$ cat config.mk
export PLATFORM = ihp-sg13g2
export DESIGN_NAME = conv_operand_buf
export DESIGN_NICKNAME = d
export VERILOG_FILES = /design/src/rtl/conv_operand_buf.sv
export SDC_FILE = /design/constraint.sdc
export NUM_CORES = 1
export LEC_CHECK = 0
export BUFFER_PORTS_ARGS = -buffer_cell sg13g2_buf_2
export CORE_UTILIZATION = 60
export CTS_BUF_LIST = sg13g2_buf_4 sg13g2_buf_8 sg13g2_buf_16
export DETAILED_ROUTE_END_ITERATION = 6
export GPL_TIMING_DRIVEN = 0
export PLACE_DENSITY = 0.82
export SETUP_SLACK_MARGIN = 0.3
export SLEW_MARGIN = 15
export SYNTH_ARGS = -nofsm -noshare
export SYNTH_HDL_FRONTEND = slang
export SYNTH_SLANG_ARGS = --single-unit
$ cat constraint.sdc
create_clock -name clk -period 2.4 [get_ports clk]
set_input_delay 0.24 -clock clk [delete_from_list [all_inputs] [get_ports clk]]
set_output_delay 0.24 -clock clk [all_outputs]
set_load 0.05 [all_outputs]
$ cat src/rtl/conv_operand_buf.sv
// conv_operand_buf: holds an IMG_N x IMG_N image and a KER_K x KER_K kernel,
// streams (image, kernel) operand pairs window by window to a MAC array and
// collects one result per window for readback.
// Optional feature macro: CONV_OPERAND_BUF_RELU_EN (clamp negative results to 0).
module conv_operand_buf #(
    parameter int DATA_W = 8,
    parameter int IMG_N  = 4,
    parameter int KER_K  = 3,
    parameter int ACC_W  = 20,
    parameter int ADDR_W = 5
) (
    input  logic              clk,
    input  logic              rst_n,
    input  logic              wr_en,
    input  logic [ADDR_W-1:0] wr_addr,
    input  logic [DATA_W-1:0] wr_data,
    output logic              wr_err,
    input  logic              start,
    output logic              busy,
    output logic              done,
    output logic              op_valid,
    input  logic              op_ready,
    output logic [DATA_W-1:0] op_img,
    output logic [DATA_W-1:0] op_ker,
    output logic              op_last,
    input  logic              res_valid,
    input  logic [ACC_W-1:0]  res_data,
    input  logic [ADDR_W-1:0] rd_addr,
    output logic [ACC_W-1:0]  rd_data
);
    localparam int OUT_M  = IMG_N - KER_K + 1;
    localparam int IMG_SZ = IMG_N * IMG_N;
    localparam int KER_SZ = KER_K * KER_K;
    localparam int RES_SZ = OUT_M * OUT_M;
    localparam int IMG_AW = (IMG_SZ > 1) ? $clog2(IMG_SZ) : 1;
    localparam int KER_AW = (KER_SZ > 1) ? $clog2(KER_SZ) : 1;
    localparam int RES_AW = (RES_SZ > 1) ? $clog2(RES_SZ) : 1;
    localparam int CNT_W  = $clog2(IMG_N + 1);
    localparam int RCNT_W = $clog2(RES_SZ + 1);

    localparam logic [CNT_W-1:0]  CNT_ZERO  = {CNT_W{1'b0}};
    localparam logic [CNT_W-1:0]  CNT_ONE   = CNT_W'(1);
    localparam logic [CNT_W-1:0]  TAP_MAX   = CNT_W'(KER_K - 1);
    localparam logic [CNT_W-1:0]  WIN_MAX   = CNT_W'(OUT_M - 1);
    localparam logic [ADDR_W-1:0] IMG_SZ_A  = ADDR_W'(IMG_SZ);
    localparam logic [ADDR_W-1:0] TOT_SZ_A  = ADDR_W'(IMG_SZ + KER_SZ);
    localparam logic [ADDR_W-1:0] RES_SZ_A  = ADDR_W'(RES_SZ);
    localparam logic [RCNT_W-1:0] RES_SZ_C  = RCNT_W'(RES_SZ);
    localparam logic [RCNT_W-1:0] RCNT_ONE  = RCNT_W'(1);

    typedef enum logic [1:0] {
        IDLE   = 2'd0,
        STREAM = 2'd1,
        DRAIN  = 2'd2,
        DONE   = 2'd3
    } state_t;

    state_t state_r, state_s;

    logic [DATA_W-1:0] img_mem_r [IMG_SZ];
    logic [DATA_W-1:0] ker_mem_r [KER_SZ];
    logic [ACC_W-1:0]  res_mem_r [RES_SZ];

    logic [CNT_W-1:0]  win_r_r, win_c_r, tap_i_r, tap_j_r;
    logic [CNT_W-1:0]  nxt_r_s, nxt_c_s, nxt_i_s, nxt_j_s;
    logic [RCNT_W-1:0] res_cnt_r;

    logic              op_valid_r, op_last_r, busy_r, done_r, wr_err_r;
    logic [DATA_W-1:0] op_img_r, op_ker_r;

    logic              accept_s, final_s, load_s;
    logic              wr_img_s, wr_ker_s, wr_rej_s, res_we_s;
    logic [IMG_AW-1:0] img_idx_s;
    logic [KER_AW-1:0] ker_idx_s;

    // Value written into result storage (optionally rectified).
    function automatic logic [ACC_W-1:0] store_val_f(input logic [ACC_W-1:0] v);
`ifdef CONV_OPERAND_BUF_RELU_EN
        if (v[ACC_W-1]) begin
            store_val_f = {ACC_W{1'b0}};
        end else begin
            store_val_f = v;
        end
`else
        store_val_f = v;
`endif
    endfunction

    assign accept_s = op_valid_r & op_ready;
    assign final_s  = (win_r_r == WIN_MAX) && (win_c_r == WIN_MAX) &&
                      (tap_i_r == TAP_MAX) && (tap_j_r == TAP_MAX);

    // Write-port decode: writes land only in IDLE and only inside the operand map.
    always_comb begin
        wr_img_s = wr_en && (state_r == IDLE) && (wr_addr < IMG_SZ_A);
        wr_ker_s = wr_en && (state_r == IDLE) && (wr_addr >= IMG_SZ_A) && (wr_addr < TOT_SZ_A);
        wr_rej_s = wr_en && !(wr_img_s || wr_ker_s);
        res_we_s = res_valid && ((state_r == STREAM) || (state_r == DRAIN)) && (res_cnt_r < RES_SZ_C);
    end

    // Next-state logic for the pass sequencer.
    always_comb begin
        state_s = state_r;
        case (state_r)
            IDLE: begin
                if (start) state_s = STREAM;
                else       state_s = IDLE;
            end
            STREAM: begin
                if (accept_s && final_s) state_s = DRAIN;
                else                     state_s = STREAM;
            end
            DRAIN: begin
                if (res_cnt_r == RES_SZ_C) state_s = DONE;
                else                       state_s = DRAIN;
            end
            DONE:    state_s = IDLE;
            default: state_s = IDLE;
        endcase
    end

    // Next window/tap position: cleared on start, stepped on each accepted pair.
    always_comb begin
        nxt_r_s = win_r_r;
        nxt_c_s = win_c_r;
        nxt_i_s = tap_i_r;
        nxt_j_s = tap_j_r;
        load_s  = 1'b0;
        if ((state_r == IDLE) && start) begin
            nxt_r_s = CNT_ZERO;
            nxt_c_s = CNT_ZERO;
            nxt_i_s = CNT_ZERO;
            nxt_j_s = CNT_ZERO;
            load_s  = 1'b1;
        end else if ((state_r == STREAM) && accept_s && !final_s) begin
            load_s = 1'b1;
            if (tap_j_r == TAP_MAX) begin
                nxt_j_s = CNT_ZERO;
                if (tap_i_r == TAP_MAX) begin
                    nxt_i_s = CNT_ZERO;
                    if (win_c_r == WIN_MAX) begin
                        nxt_c_s = CNT_ZERO;
                        nxt_r_s = win_r_r + CNT_ONE;
                    end else begin
                        nxt_c_s = win_c_r + CNT_ONE;
                    end
                end else begin
                    nxt_i_s = tap_i_r + CNT_ONE;
                end
            end else begin
                nxt_j_s = tap_j_r + CNT_ONE;
            end
        end else begin
            load_s = 1'b0;
        end
        img_idx_s = IMG_AW'((32'(nxt_r_s) + 32'(nxt_i_s)) * IMG_N + 32'(nxt_c_s) + 32'(nxt_j_s));
        ker_idx_s = KER_AW'(32'(nxt_i_s) * KER_K + 32'(nxt_j_s));
    end

    // Sequencer state, position counters and registered outputs.
    always_ff @(posedge clk or negedge rst_n) begin
        if (!rst_n) begin
            state_r    <= IDLE;
            win_r_r    <= CNT_ZERO;
            win_c_r    <= CNT_ZERO;
            tap_i_r    <= CNT_ZERO;
            tap_j_r    <= CNT_ZERO;
            op_valid_r <= 1'b0;
            op_last_r  <= 1'b0;
            op_img_r   <= {DATA_W{1'b0}};
            op_ker_r   <= {DATA_W{1'b0}};
            busy_r     <= 1'b0;
            done_r     <= 1'b0;
            wr_err_r   <= 1'b0;
        end else begin
            state_r    <= state_s;
            win_r_r    <= nxt_r_s;
            win_c_r    <= nxt_c_s;
            tap_i_r    <= nxt_i_s;
            tap_j_r    <= nxt_j_s;
            op_valid_r <= (state_s == STREAM);
            busy_r     <= (state_s != IDLE);
            done_r     <= (state_s == DONE);
            wr_err_r   <= wr_rej_s;
            if (load_s) begin
                op_img_r  <= img_mem_r[img_idx_s];
                op_ker_r  <= ker_mem_r[ker_idx_s];
                op_last_r <= (nxt_i_s == TAP_MAX) && (nxt_j_s == TAP_MAX);
            end
        end
    end

    // Image and kernel storage, loaded through the write port while idle.
    always_ff @(posedge clk or negedge rst_n) begin
        if (!rst_n) begin
            for (int k = 0; k < IMG_SZ; k++) img_mem_r[k] <= {DATA_W{1'b0}};
            for (int k = 0; k < KER_SZ; k++) ker_mem_r[k] <= {DATA_W{1'b0}};
        end else begin
            if (wr_img_s) img_mem_r[IMG_AW'(wr_addr)] <= wr_data;
            if (wr_ker_s) ker_mem_r[KER_AW'(wr_addr - IMG_SZ_A)] <= wr_data;
        end
    end

    // Result storage: results fill sequentially from index 0 each pass.
    always_ff @(posedge clk or negedge rst_n) begin
        if (!rst_n) begin
            res_cnt_r <= {RCNT_W{1'b0}};
            for (int k = 0; k < RES_SZ; k++) res_mem_r[k] <= {ACC_W{1'b0}};
        end else if ((state_r == IDLE) && start) begin
            res_cnt_r <= {RCNT_W{1'b0}};
        end else if (res_we_s) begin
            res_mem_r[RES_AW'(res_cnt_r)] <= store_val_f(res_data);
            res_cnt_r                     <= res_cnt_r + RCNT_ONE;
        end
    end

    // Combinational result readback; unused indices read as zero.
    always_comb begin
        rd_data = {ACC_W{1'b0}};
        if (rd_addr < RES_SZ_A) begin
            rd_data = res_mem_r[RES_AW'(rd_addr)];
        end else begin
            rd_data = {ACC_W{1'b0}};
        end
    end

    assign op_valid = op_valid_r;
    assign op_img   = op_img_r;
    assign op_ker   = op_ker_r;
    assign op_last  = op_last_r;
    assign busy     = busy_r;
    assign done     = done_r;
    assign wr_err   = wr_err_r;

endmodule
==> metrics.yaml, run 1 <==
wl_per_cell_um: 40.2
worst_slack_ns: -0.0526
rsz0062_at_grt: "yes"
hold_slack_ns: 0.107
slew_viol_final: 0
ys_ff_latch: 318
gp_congestion: 0.505
routed_via_density: 7.49
antenna_found_initial: 0
io_buffers: 70
start_kind: "flip-flop"
cts_tree: "built"
ios: 85
cts_root_buffer: "buf_8"
drv_cap: 0
final_area_mm2: 0.0340
seq_area_mm2: 0.0156
relSlewSlack: 0.833
dp_hpwl_mm: 41.9
grt_pass1_vias: 11600
layout_commonest_cell: "mux2_1"
synth_top_flop_cell: "dfrbpq_1"
ctsHoldBuffers: 0
numClockSinks: 318
diodes: 0
reg2reg_from: "tap_i_r[1]"
ant_nets: 0
holdPathEnd: "wr_err"
setup_viol: 3
wl_metal3_mm: 26.7
nets: 1607
synth-seq-area-share: 0.549
area_growth_pct: 19.7
cts_buffer_depth: 3
placed_area_mm2: 0.0299
required_ns: 2.55
die_h_um: 253
syn_inst: 1206
place_ws_ns: -0.550
cts.htree.levels: 3
clock_latency_ns: 0.31
grt_pass1_wl_mm: 90.0
tap_cells: 0
synth_nets: 1250
finClkSkew_ns: 0.00814
ys_warn_count: 1
cts.clk_slew.worst_paths_ns: 0.03
finalSetupTns_ns: -0.0610
crit_path_end_kind: "flip-flop"
avgSynthCellArea_um2: 23.5
hold_viol: 0
drt_iter0_drc: 1093
grt_overflow: 0
drt-metal2-wl_mm: 31.4
final_core_util: 0.727
holdPathStages: 2
fmax_mhz: 408
routed-wl-metal4_mm: 4.58
worst-setup-path-type: "flip-flop to flip-flop"
die_area_mm2: 0.0638
final_layout_size_suffix_gt1_frac: 0.173
worst_slew_pin_slew_ns: 0.418
final_cell_mix: "348 x mux2_1, 314 x dfrbpq_1, 258 x buf_1, 113 x buf_2, 65 x o21ai_1"
total_power_mw: 20.1
ys_types: 37
core_area_mm2: 0.0467
cp.arrival_ns: 2.60
vdd_ir_drop_max_mv: 7.13
drv_fanout: 0
fp.dieW_um: 253
cellPowerDensity_mw_per_mm2: 592
post-route-period-util: 1.02
violations: "setup timing"
dr.pass1.iters: 5
num_vias: 11700
drc: 0
r2r-end: "op_img[3]"
row_count: 57
hp-class: "primary input to flip-flop"
min_from: "wr_en"
p_leak_nw: 1120
initial_core_util: 0.607
fin_crit_ns: 2.45
reg2reg_depth: 19
status: "finished, violations left"
multi_input_area_mm2: 0.0118
reg2reg_slack_ns: -0.05
grt_util_all_layers: 0.121
synth_area_mm2: 0.0284
grt_max_degree: 9
fillers: 1690
fin_cells: 1562
cts_made_buffers: 49
wirelength_mm: 62.8
worst-path-max-fanout: 8
dpl.cell_count: 1397
-- critical path, cell delays in order, from the launching register on --
cell and delay, ns:
dfrbpq_2 0.19, nor2b_2 0.14, buf_1 0.11, buf_1 0.07, and4_1 0.17, buf_8 0.10, nand2_2 0.07, buf_8 0.10
and4_1 0.09, o21ai_1 0.17, nand2_2 0.11, buf_8 0.10, buf_16 0.08, and4_1 0.12, buf_8 0.09, buf_8 0.07
buf_8 0.08, o21ai_1 0.11, mux2_2 0.16, nand4_1 0.15
-- kinds of logic after synthesis --
kind of cell	share of synthesized area
mux	0.290
xor+xnor	0.0102
simple gates	0.0712
flops	0.549
buf+inv	0.0395
compound gates	0.0401
-- area by class of cell --
type                       count  area share
buffer                       125      0.0387
clock buffer                  49      0.0597
multi-input combinational    749       0.349
timing repair buffer         306      0.0916
sequential                   318       0.459
clock inverter                 1    0.000214
inverter                      14     0.00246
-- worst max-delay path by stage --
stage | endpoint | cells past startpoint | start
final | op_img[3] | 19 | tap_i_r[1]
after global routing | win_r_r[0] | 24 | tap_i_r[1]
after CTS | op_img[3] | 17 | tap_j_r[2]
after detailed placement | op_img[4] | 17 | win_r_r[0]
after global placement | img_mem_r[39] | 1 | rst_n
after floorplan | op_ker[7] | 14 | op_valid
-- Yosys cell counts (4+ instances only) --
cell	number	area [um^2]
buf_1	99	719
nand2b_1	14	127
buf_2	18	163
nand2_1	46	334
buf_8	5	118
mux4_1	49	1870
mux2_1	351	6370
a22oi_1	7	75.9
nor3_1	20	181
xnor2_1	16	232
nor4_2	4	87.1
a21o_1	11	140
xor2_1	4	58.1
nor4_1	4	43.5
inv_1	13	70.8
and4_1	8	116
a221oi_1	9	131
a21oi_1	19	172
dfrbpq_1	318	15600
o21ai_1	65	590
nand4_1	23	250
and2_1	33	299
nor2b_1	10	90.7
nor2_1	29	210
nand3_1	8	72.6
and3_1	5	63.5
-- registers in the layout, summed over array words and instances, names as in the netlist, 2 cells and up --
| register | count |
|---|---|
| state_r | 2 |
| ker_mem_r | 72 |
| res_cnt_r | 3 |
| win_c_r | 3 |
| win_r_r | 3 |
| op_ker | 8 |
| res_mem_r | 80 |
| img_mem_r | 128 |
| tap_j_r | 3 |
| op_img | 8 |
| tap_i_r | 3 |
-- layer usage --
metal	part of all wire	global-route usage	vias up
Metal5	0.0020	0	-
Metal3	0.43	0.187	597
Metal1	-	-	5383
Metal2	0.50	0.298	5699
Metal4	0.073	0.0125	24
-- power by group --
part,internal (mW),switching (mW)
combinational,3.99,2.80
clock,2.69,1.52
sequential,8.71,0.417
total,15.4,4.73
-- repair_timing --
action,in CTS,in global routing
setup buffers,77,38
resized for setup,144,49
hold endpoints to repair,0,0
setup endpoints to repair,16,17
pin swaps,56,47
No activity file was read; power rests on OpenSTA's default activity.
==> run 2: changes to the inputs <==
--- a/config.mk
+++ b/config.mk
@@ -6,13 +6,14 @@
 export NUM_CORES = 1
 export LEC_CHECK = 0
 export BUFFER_PORTS_ARGS = -buffer_cell sg13g2_buf_2
-export CORE_UTILIZATION = 60
+export CELL_PAD_IN_SITES_DETAIL_PLACEMENT = 1
+export CELL_PAD_IN_SITES_GLOBAL_PLACEMENT = 2
+export CORE_UTILIZATION = 45
 export CTS_BUF_LIST = sg13g2_buf_4 sg13g2_buf_8 sg13g2_buf_16
 export DETAILED_ROUTE_END_ITERATION = 6
 export GPL_TIMING_DRIVEN = 0
-export PLACE_DENSITY = 0.82
+export PLACE_DENSITY_LB_ADDON = 0.1
 export SETUP_SLACK_MARGIN = 0.3
-export SLEW_MARGIN = 15
 export SYNTH_ARGS = -nofsm -noshare
 export SYNTH_HDL_FRONTEND = slang
 export SYNTH_SLANG_ARGS = --single-unit
==> constraint.sdc (replaced) <==
create_clock -name clk -period 2.4 [get_ports clk]
set_input_delay 0.6 -clock clk [delete_from_list [all_inputs] [get_ports clk]]
set_output_delay 0.6 -clock clk [all_outputs]
set_load 0.05 [all_outputs]
==> run 2 against run 1 <==
Effect of this change:
- the run now ends clean
- largest cell class unchanged
- sequential power down 0.5%
- total power is 0.75% lower
- via count shrank 9.4%
- sequential cell count unchanged
- critical endpoint unchanged
- first-iteration DRC count shrank 55%
- critical path type is now primary input to flip-flop
- clock power is essentially flat
- cell count fell by 1.9%
==> metrics.yaml, run 2 (same netlist as run 1, synthesis figures left out) <==
status: "complete, no violations"
row_count: 66
antenna_found_initial: 0
required_ns: 2.59
dr.pass1.iters: 6
core_area_mm2: 0.0625
area_growth_pct: 18.8
grt_pass1_vias: 11800
worstPathCellList: "buf_16 -> and2_1 -> buf_8 -> nand3_1 -> or4_1 -> buf_8 -> a22oi_1 -> o21ai_1 -> buf_1 -> a221oi_1 -> buf_4 -> buf_8 -> buf_16 -> o21ai_1 -> mux2_1 -> nand4_1"
grt_max_degree: 11
cts_buffer_depth: 3
post-route-period-util: 0.954
fin_cells: 1533
path_common_cell: "buf_8"
dp_hpwl_mm: 45.5
total_power_mw: 20.0
relSlewSlack: 0.854
layout_commonest_cell: "mux2_1"
setup_viol: 0
fillers: 3606
cellPowerDensity_mw_per_mm2: 592
fp.dieW_um: 286
die_h_um: 286
routed-wl-metal4_um: 727
grt_util_all_layers: 0.0987
drc: 0
numClockSinks: 318
grt_pass1_wl_mm: 92.0
largest_register_ffs: 128
io_buffers: 70
wl_metal3_mm: 29.0
tap_cells: 0
hp-class: "flip-flop to flip-flop"
hold_viol: 0
worst_slew_pin_slew_ns: 0.366
critPathBufInv: 7
nets: 1578
ios: 85
die_area_mm2: 0.0819
num_vias: 10600
final_area_mm2: 0.0337
crit_family: "buffers and inverters"
cp_slowest_cell: "a221oi_1"
p_leak_nw: 1940
ctsHoldBuffers: 0
grt_overflow: 0
initial_core_util: 0.454
clock_latency_ns: 0.31
cts.clk_slew.worst_paths_ns: 0.03
top_regs: "img_mem_r (128), res_mem_r (80), ker_mem_r (72)"
fin_crit_ns: 2.29
slew_viol_final: 0
cts_made_buffers: 49
final_core_util: 0.540
cts_tree: "built"
drt_iter0_drc: 494
cts.htree.levels: 3
drt-metal2-wl_mm: 32.7
placed_area_mm2: 0.0301
worst_slack_ns: 0.112
rsz0062_at_grt: "yes"
cts_root_buffer: "buf_8"
place_ws_ns: -1.06
crit_path_end_kind: "flip-flop"
worst-setup-path-type: "primary input to flip-flop"
routed_via_density: 6.92
dpl.cell_count: 1397
drv_cap: 0
largest-register: "img_mem_r"
gp_congestion: 0.464
start_kind: "primary input"
ant_nets: 0
hold_slack_ns: 0.287
wl_per_cell_um: 40.8
final_layout_size_suffix_gt1_frac: 0.176
vdd_ir_drop_max_mv: 8.81
fmax_mhz: 437
worst-path-max-fanout: 8
diodes: 0
finClkSkew_ns: 0.00890
cpPeakStageDelay_ns: 0.25
cp.arrival_ns: 2.48
drv_fanout: 0
wirelength_mm: 62.5
final_cell_mix: "350 x mux2_1, 314 x dfrbpq_1, 227 x buf_1, 113 x buf_2, 65 x o21ai_1"
finalSetupTns_ns: 0
run 2: cell types whose count changed in the layout (fill, tap and decap cells not counted), sizes merged:
cell	delta
buf	-29
run 2: report_power, final:
group / total (mW) / switching (mW) / internal [mW]
Combinational: 6.65 / 2.71 / 3.95
Sequential: 9.08 / 0.366 / 8.71
Clock: 4.24 / 1.55 / 2.69
run 2: area by class of cell:
cell class / count / area [um^2] / area share
clock inverter: 1 / 7.26 / 0.000215
timing repair buffer: 277 / 2880 / 0.0854
sequential: 318 / 15600 / 0.462
multi-input combinational: 749 / 11800 / 0.351
inverter: 14 / 83.5 / 0.00247
clock buffer: 49 / 2030 / 0.0601
buffer: 125 / 1310 / 0.0389
run 2: per-layer routing:
metal	up-vias	share of wire	GRT usage
Metal5	-	0	0
Metal4	0	0.012	0
Metal3	80	0.46	0.167
Metal2	5198	0.52	0.233
Metal1	5330	-	-
run 2: tightest hold or removal path, stage by stage, from the launching register on:
cell,delay (ns)
dfrbpq_1,0.17
nand2_1,0.04
o21ai_1,0.04
run 2: final timing paths:
check	startpoint	to	slack (ns)	depth (start not counted)
max	op_ready	op_img[3]	0.11	16
min	op_ker[7]	op_ker[7]	0.29	2
max reg2reg	tap_j_r[1]	op_img[3]	0.13	17
min reg2reg	op_ker[7]	op_ker[7]	0.29	2
max in group asynchronous	rst_n	img_mem_r[82]	0.86	5
min in group asynchronous	rst_n	win_c_r[1]	0.93	3
run 2: repair_timing:
action                                  CTS  global route
endpoints found under the setup margin   33            22
setup buffers                            56            29
gates resized for setup                 116            47
pin swaps                                57            56
==> run 3: changes to the inputs <==
--- a/config.mk
+++ b/config.mk
@@ -8,7 +8,7 @@
 export BUFFER_PORTS_ARGS = -buffer_cell sg13g2_buf_2
 export CELL_PAD_IN_SITES_DETAIL_PLACEMENT = 1
 export CELL_PAD_IN_SITES_GLOBAL_PLACEMENT = 2
-export CORE_UTILIZATION = 45
+export CORE_UTILIZATION = 40
 export CTS_BUF_LIST = sg13g2_buf_4 sg13g2_buf_8 sg13g2_buf_16
 export DETAILED_ROUTE_END_ITERATION = 6
 export GPL_TIMING_DRIVEN = 0
==> run 3 against run 2 <==
Effect of this change:
- the flow now finishes with violations (setup timing)
- total power grew 0.66%
- clock skew grew 0.0041 ns
- cell area increased by 0.11%
- maximum frequency fell by 7.0%
- utilization is 6.0 points lower
- die area grew 11%
- sequential power hardly changed
- non-clock buffer count rose by 7
- first-iteration DRC count decreased by 9.3%
- cell count rose by 0.46%
- highest routed layer unchanged
==> metrics.yaml, run 3 (same netlist as run 1, synthesis figures left out) <==
rsz0062_at_grt: "yes"
wirelength_mm: 63.9
largest_register_ffs: 128
numClockSinks: 318
core_area_mm2: 0.0704
crit_path_end_kind: "flip-flop"
swShare: 0.229
cts_tree: "built"
drv_cap: 0
wl_per_cell_um: 41.5
layout_commonest_cell: "mux2_1"
die_h_um: 301
cts.clk_slew.worst_paths_ns: 0.03
path_common_cell: "o21ai_1"
grt_pass1_wl_mm: 93.5
cpPeakStageDelay_ns: 0.31
grt_overflow: 0
dp_hpwl_mm: 47.1
cts_root_buffer: "buf_8"
die_area_mm2: 0.0908
power.share.clock: 0.211
area_growth_pct: 18.9
top_regs: "img_mem_r (128), res_mem_r (80), ker_mem_r (72)"
dr.pass1.iters: 4
nets: 1585
p_sw_mw: 4.61
worst_slew_pin_slew_ns: 0.373
cp.arrival_ns: 2.65
largest-register: "img_mem_r"
grt_pass1_vias: 11900
status: "finished, violations left"
finClkSkew_ns: 0.0130
worstPathCellList: "buf_16 -> and2_1 -> buf_8 -> buf_1 -> nand3_1 -> buf_1 -> o21ai_1 -> buf_2 -> and4_1 -> o21ai_1 -> buf_2 -> a221oi_1 -> buf_4 -> buf_8 -> buf_16 -> o21ai_1 -> mux2_1 -> nand4_1"
hold_viol: 0
required_ns: 2.59
setup_viol: 5
fin_crit_ns: 2.46
ios: 85
cp_slowest_cell: "a221oi_1"
start_kind: "primary input"
clock_latency_ns: 0.32
drv_fanout: 0
grt_max_degree: 9
fillers: 4223
seqPwrFrac: 0.451
routed_via_density: 6.87
post-route-period-util: 1.02
final_cell_mix: "349 x mux2_1, 315 x dfrbpq_1, 245 x buf_1, 101 x buf_2, 65 x o21ai_1"
cts_buffer_depth: 3
hp-class: "flip-flop to flip-flop"
cts_made_buffers: 49
p_comb_frac: 0.338
gp_congestion: 0.456
slew_viol_final: 0
worst-path-max-fanout: 8
vdd_ir_drop_max_mv: 12.6
row_count: 70
grt_util_all_layers: 0.0909
ant_nets: 0
crit_family: "buffers and inverters"
relSlewSlack: 0.851
drt_iter0_drc: 448
diodes: 0
fp.dieW_um: 301
io_buffers: 70
antenna_found_initial: 0
critPathBufInv: 9
initial_core_util: 0.403
cellPowerDensity_mw_per_mm2: 596
p_leak_nw: 2430
fmax_mhz: 407
drc: 0
cts.htree.levels: 3
num_vias: 10600
final_core_util: 0.480
final_layout_size_suffix_gt1_frac: 0.164
tap_cells: 0
worst-setup-path-type: "primary input to flip-flop"
worst_slack_ns: -0.0599
hold_slack_ns: 0.289
internal_power_mw: 15.5
violations: "setup timing"
[run 3: cell count changes in the layout (fill, tap and decap cells not counted), sizes merged]
| cell | previous run | this run |
|---|---|---|
| buf | 451 | 458 |
[run 3: path summary, 6_finish.rpt]
kind / startpoint / to / slack (ns) / depth (start not counted)
setup / recovery: op_ready / op_img[1] / -0.06 / 18
setup reg to reg: tap_j_r[0] / op_img[1] / 0.02 / 15
hold reg to reg: op_ker[0] / op_ker[0] / 0.29 / 2
hold / removal: op_ker[0] / op_ker[0] / 0.29 / 2
min in group asynchronous: rst_n / win_r_r[2] / 0.72 / 2
max in group asynchronous: rst_n / img_mem_r[15] / 0.88 / 5
[run 3: layout make-up]
| class | count | area (um^2) | share of cell area |
|---|---|---|---|
| flip-flops and latches | 318 | 15600 | 0.462 |
| multi-input cells | 749 | 11800 | 0.350 |
| repair buffers | 284 | 2890 | 0.0857 |
| clock buffers | 49 | 2030 | 0.0600 |
| plain buffers | 125 | 1360 | 0.0404 |
| inverters | 14 | 83.5 | 0.00247 |
| clock inverters | 1 | 7.26 | 0.000215 |
[run 3: worst min-delay path, delay by kind of cell, from the launching register on]
kind | cells | cell delay (ns)
DFF | 1 | 0.18
and+or+nand+nor | 1 | 0.04
AOI/OAI and AO/OA | 1 | 0.04
[run 3: repair_timing]
action | CTS | global route
hold buffers | 0 | 0
resized for setup | 107 | 43
pin swaps | 60 | 43
endpoints found under the setup margin | 34 | 21
setup buffers | 60 | 31
[run 3: through the flow]
step / cells / total power [mW] / area, um^2 / TNS (ns) / worst slack [ns]
detailed placement: 1399 / 14.6 / 30100 / -12.72 / -1.05
finish: 1540 / 20.1 / 33800 / -0.157 / -0.0599
global placement: 1276 / 14.4 / 29200 / -758.90 / -2.60
CTS: 1509 / 19.7 / 33200 / 0 / 0.0225
global route: 1540 / 20.8 / 33800 / -0.594 / -0.0926
floorplan: 1206 / 13.1 / 28500 / 0 / 0.138
[run 3: metal layers]
| metal | wire [um] | global-route usage | share of wire | vias up |
|---|---|---|---|---|
| Metal1 | - | - | - | 5344 |
| Metal2 | 33600 | 0.214 | 0.53 | 5174 |
| Metal3 | 29900 | 0.155 | 0.47 | 66 |
| Metal4 | 456 | 0 | 0.0071 | 0 |
| Metal5 | 0 | 0 | 0 | - |
[run 3: power groups by stage]
stage / logic (mW) / clock network, mW / registers, mW
final: 6.79 / 4.25 / 9.07
after global routing: 7.21 / 4.48 / 9.16
after CTS: 6.35 / 4.29 / 9.07
after detailed placement: 5.43 / 0 / 9.13
after global placement: 5.19 / 0 / 9.21
after floorplan: 3.91 / 0 / 9.19
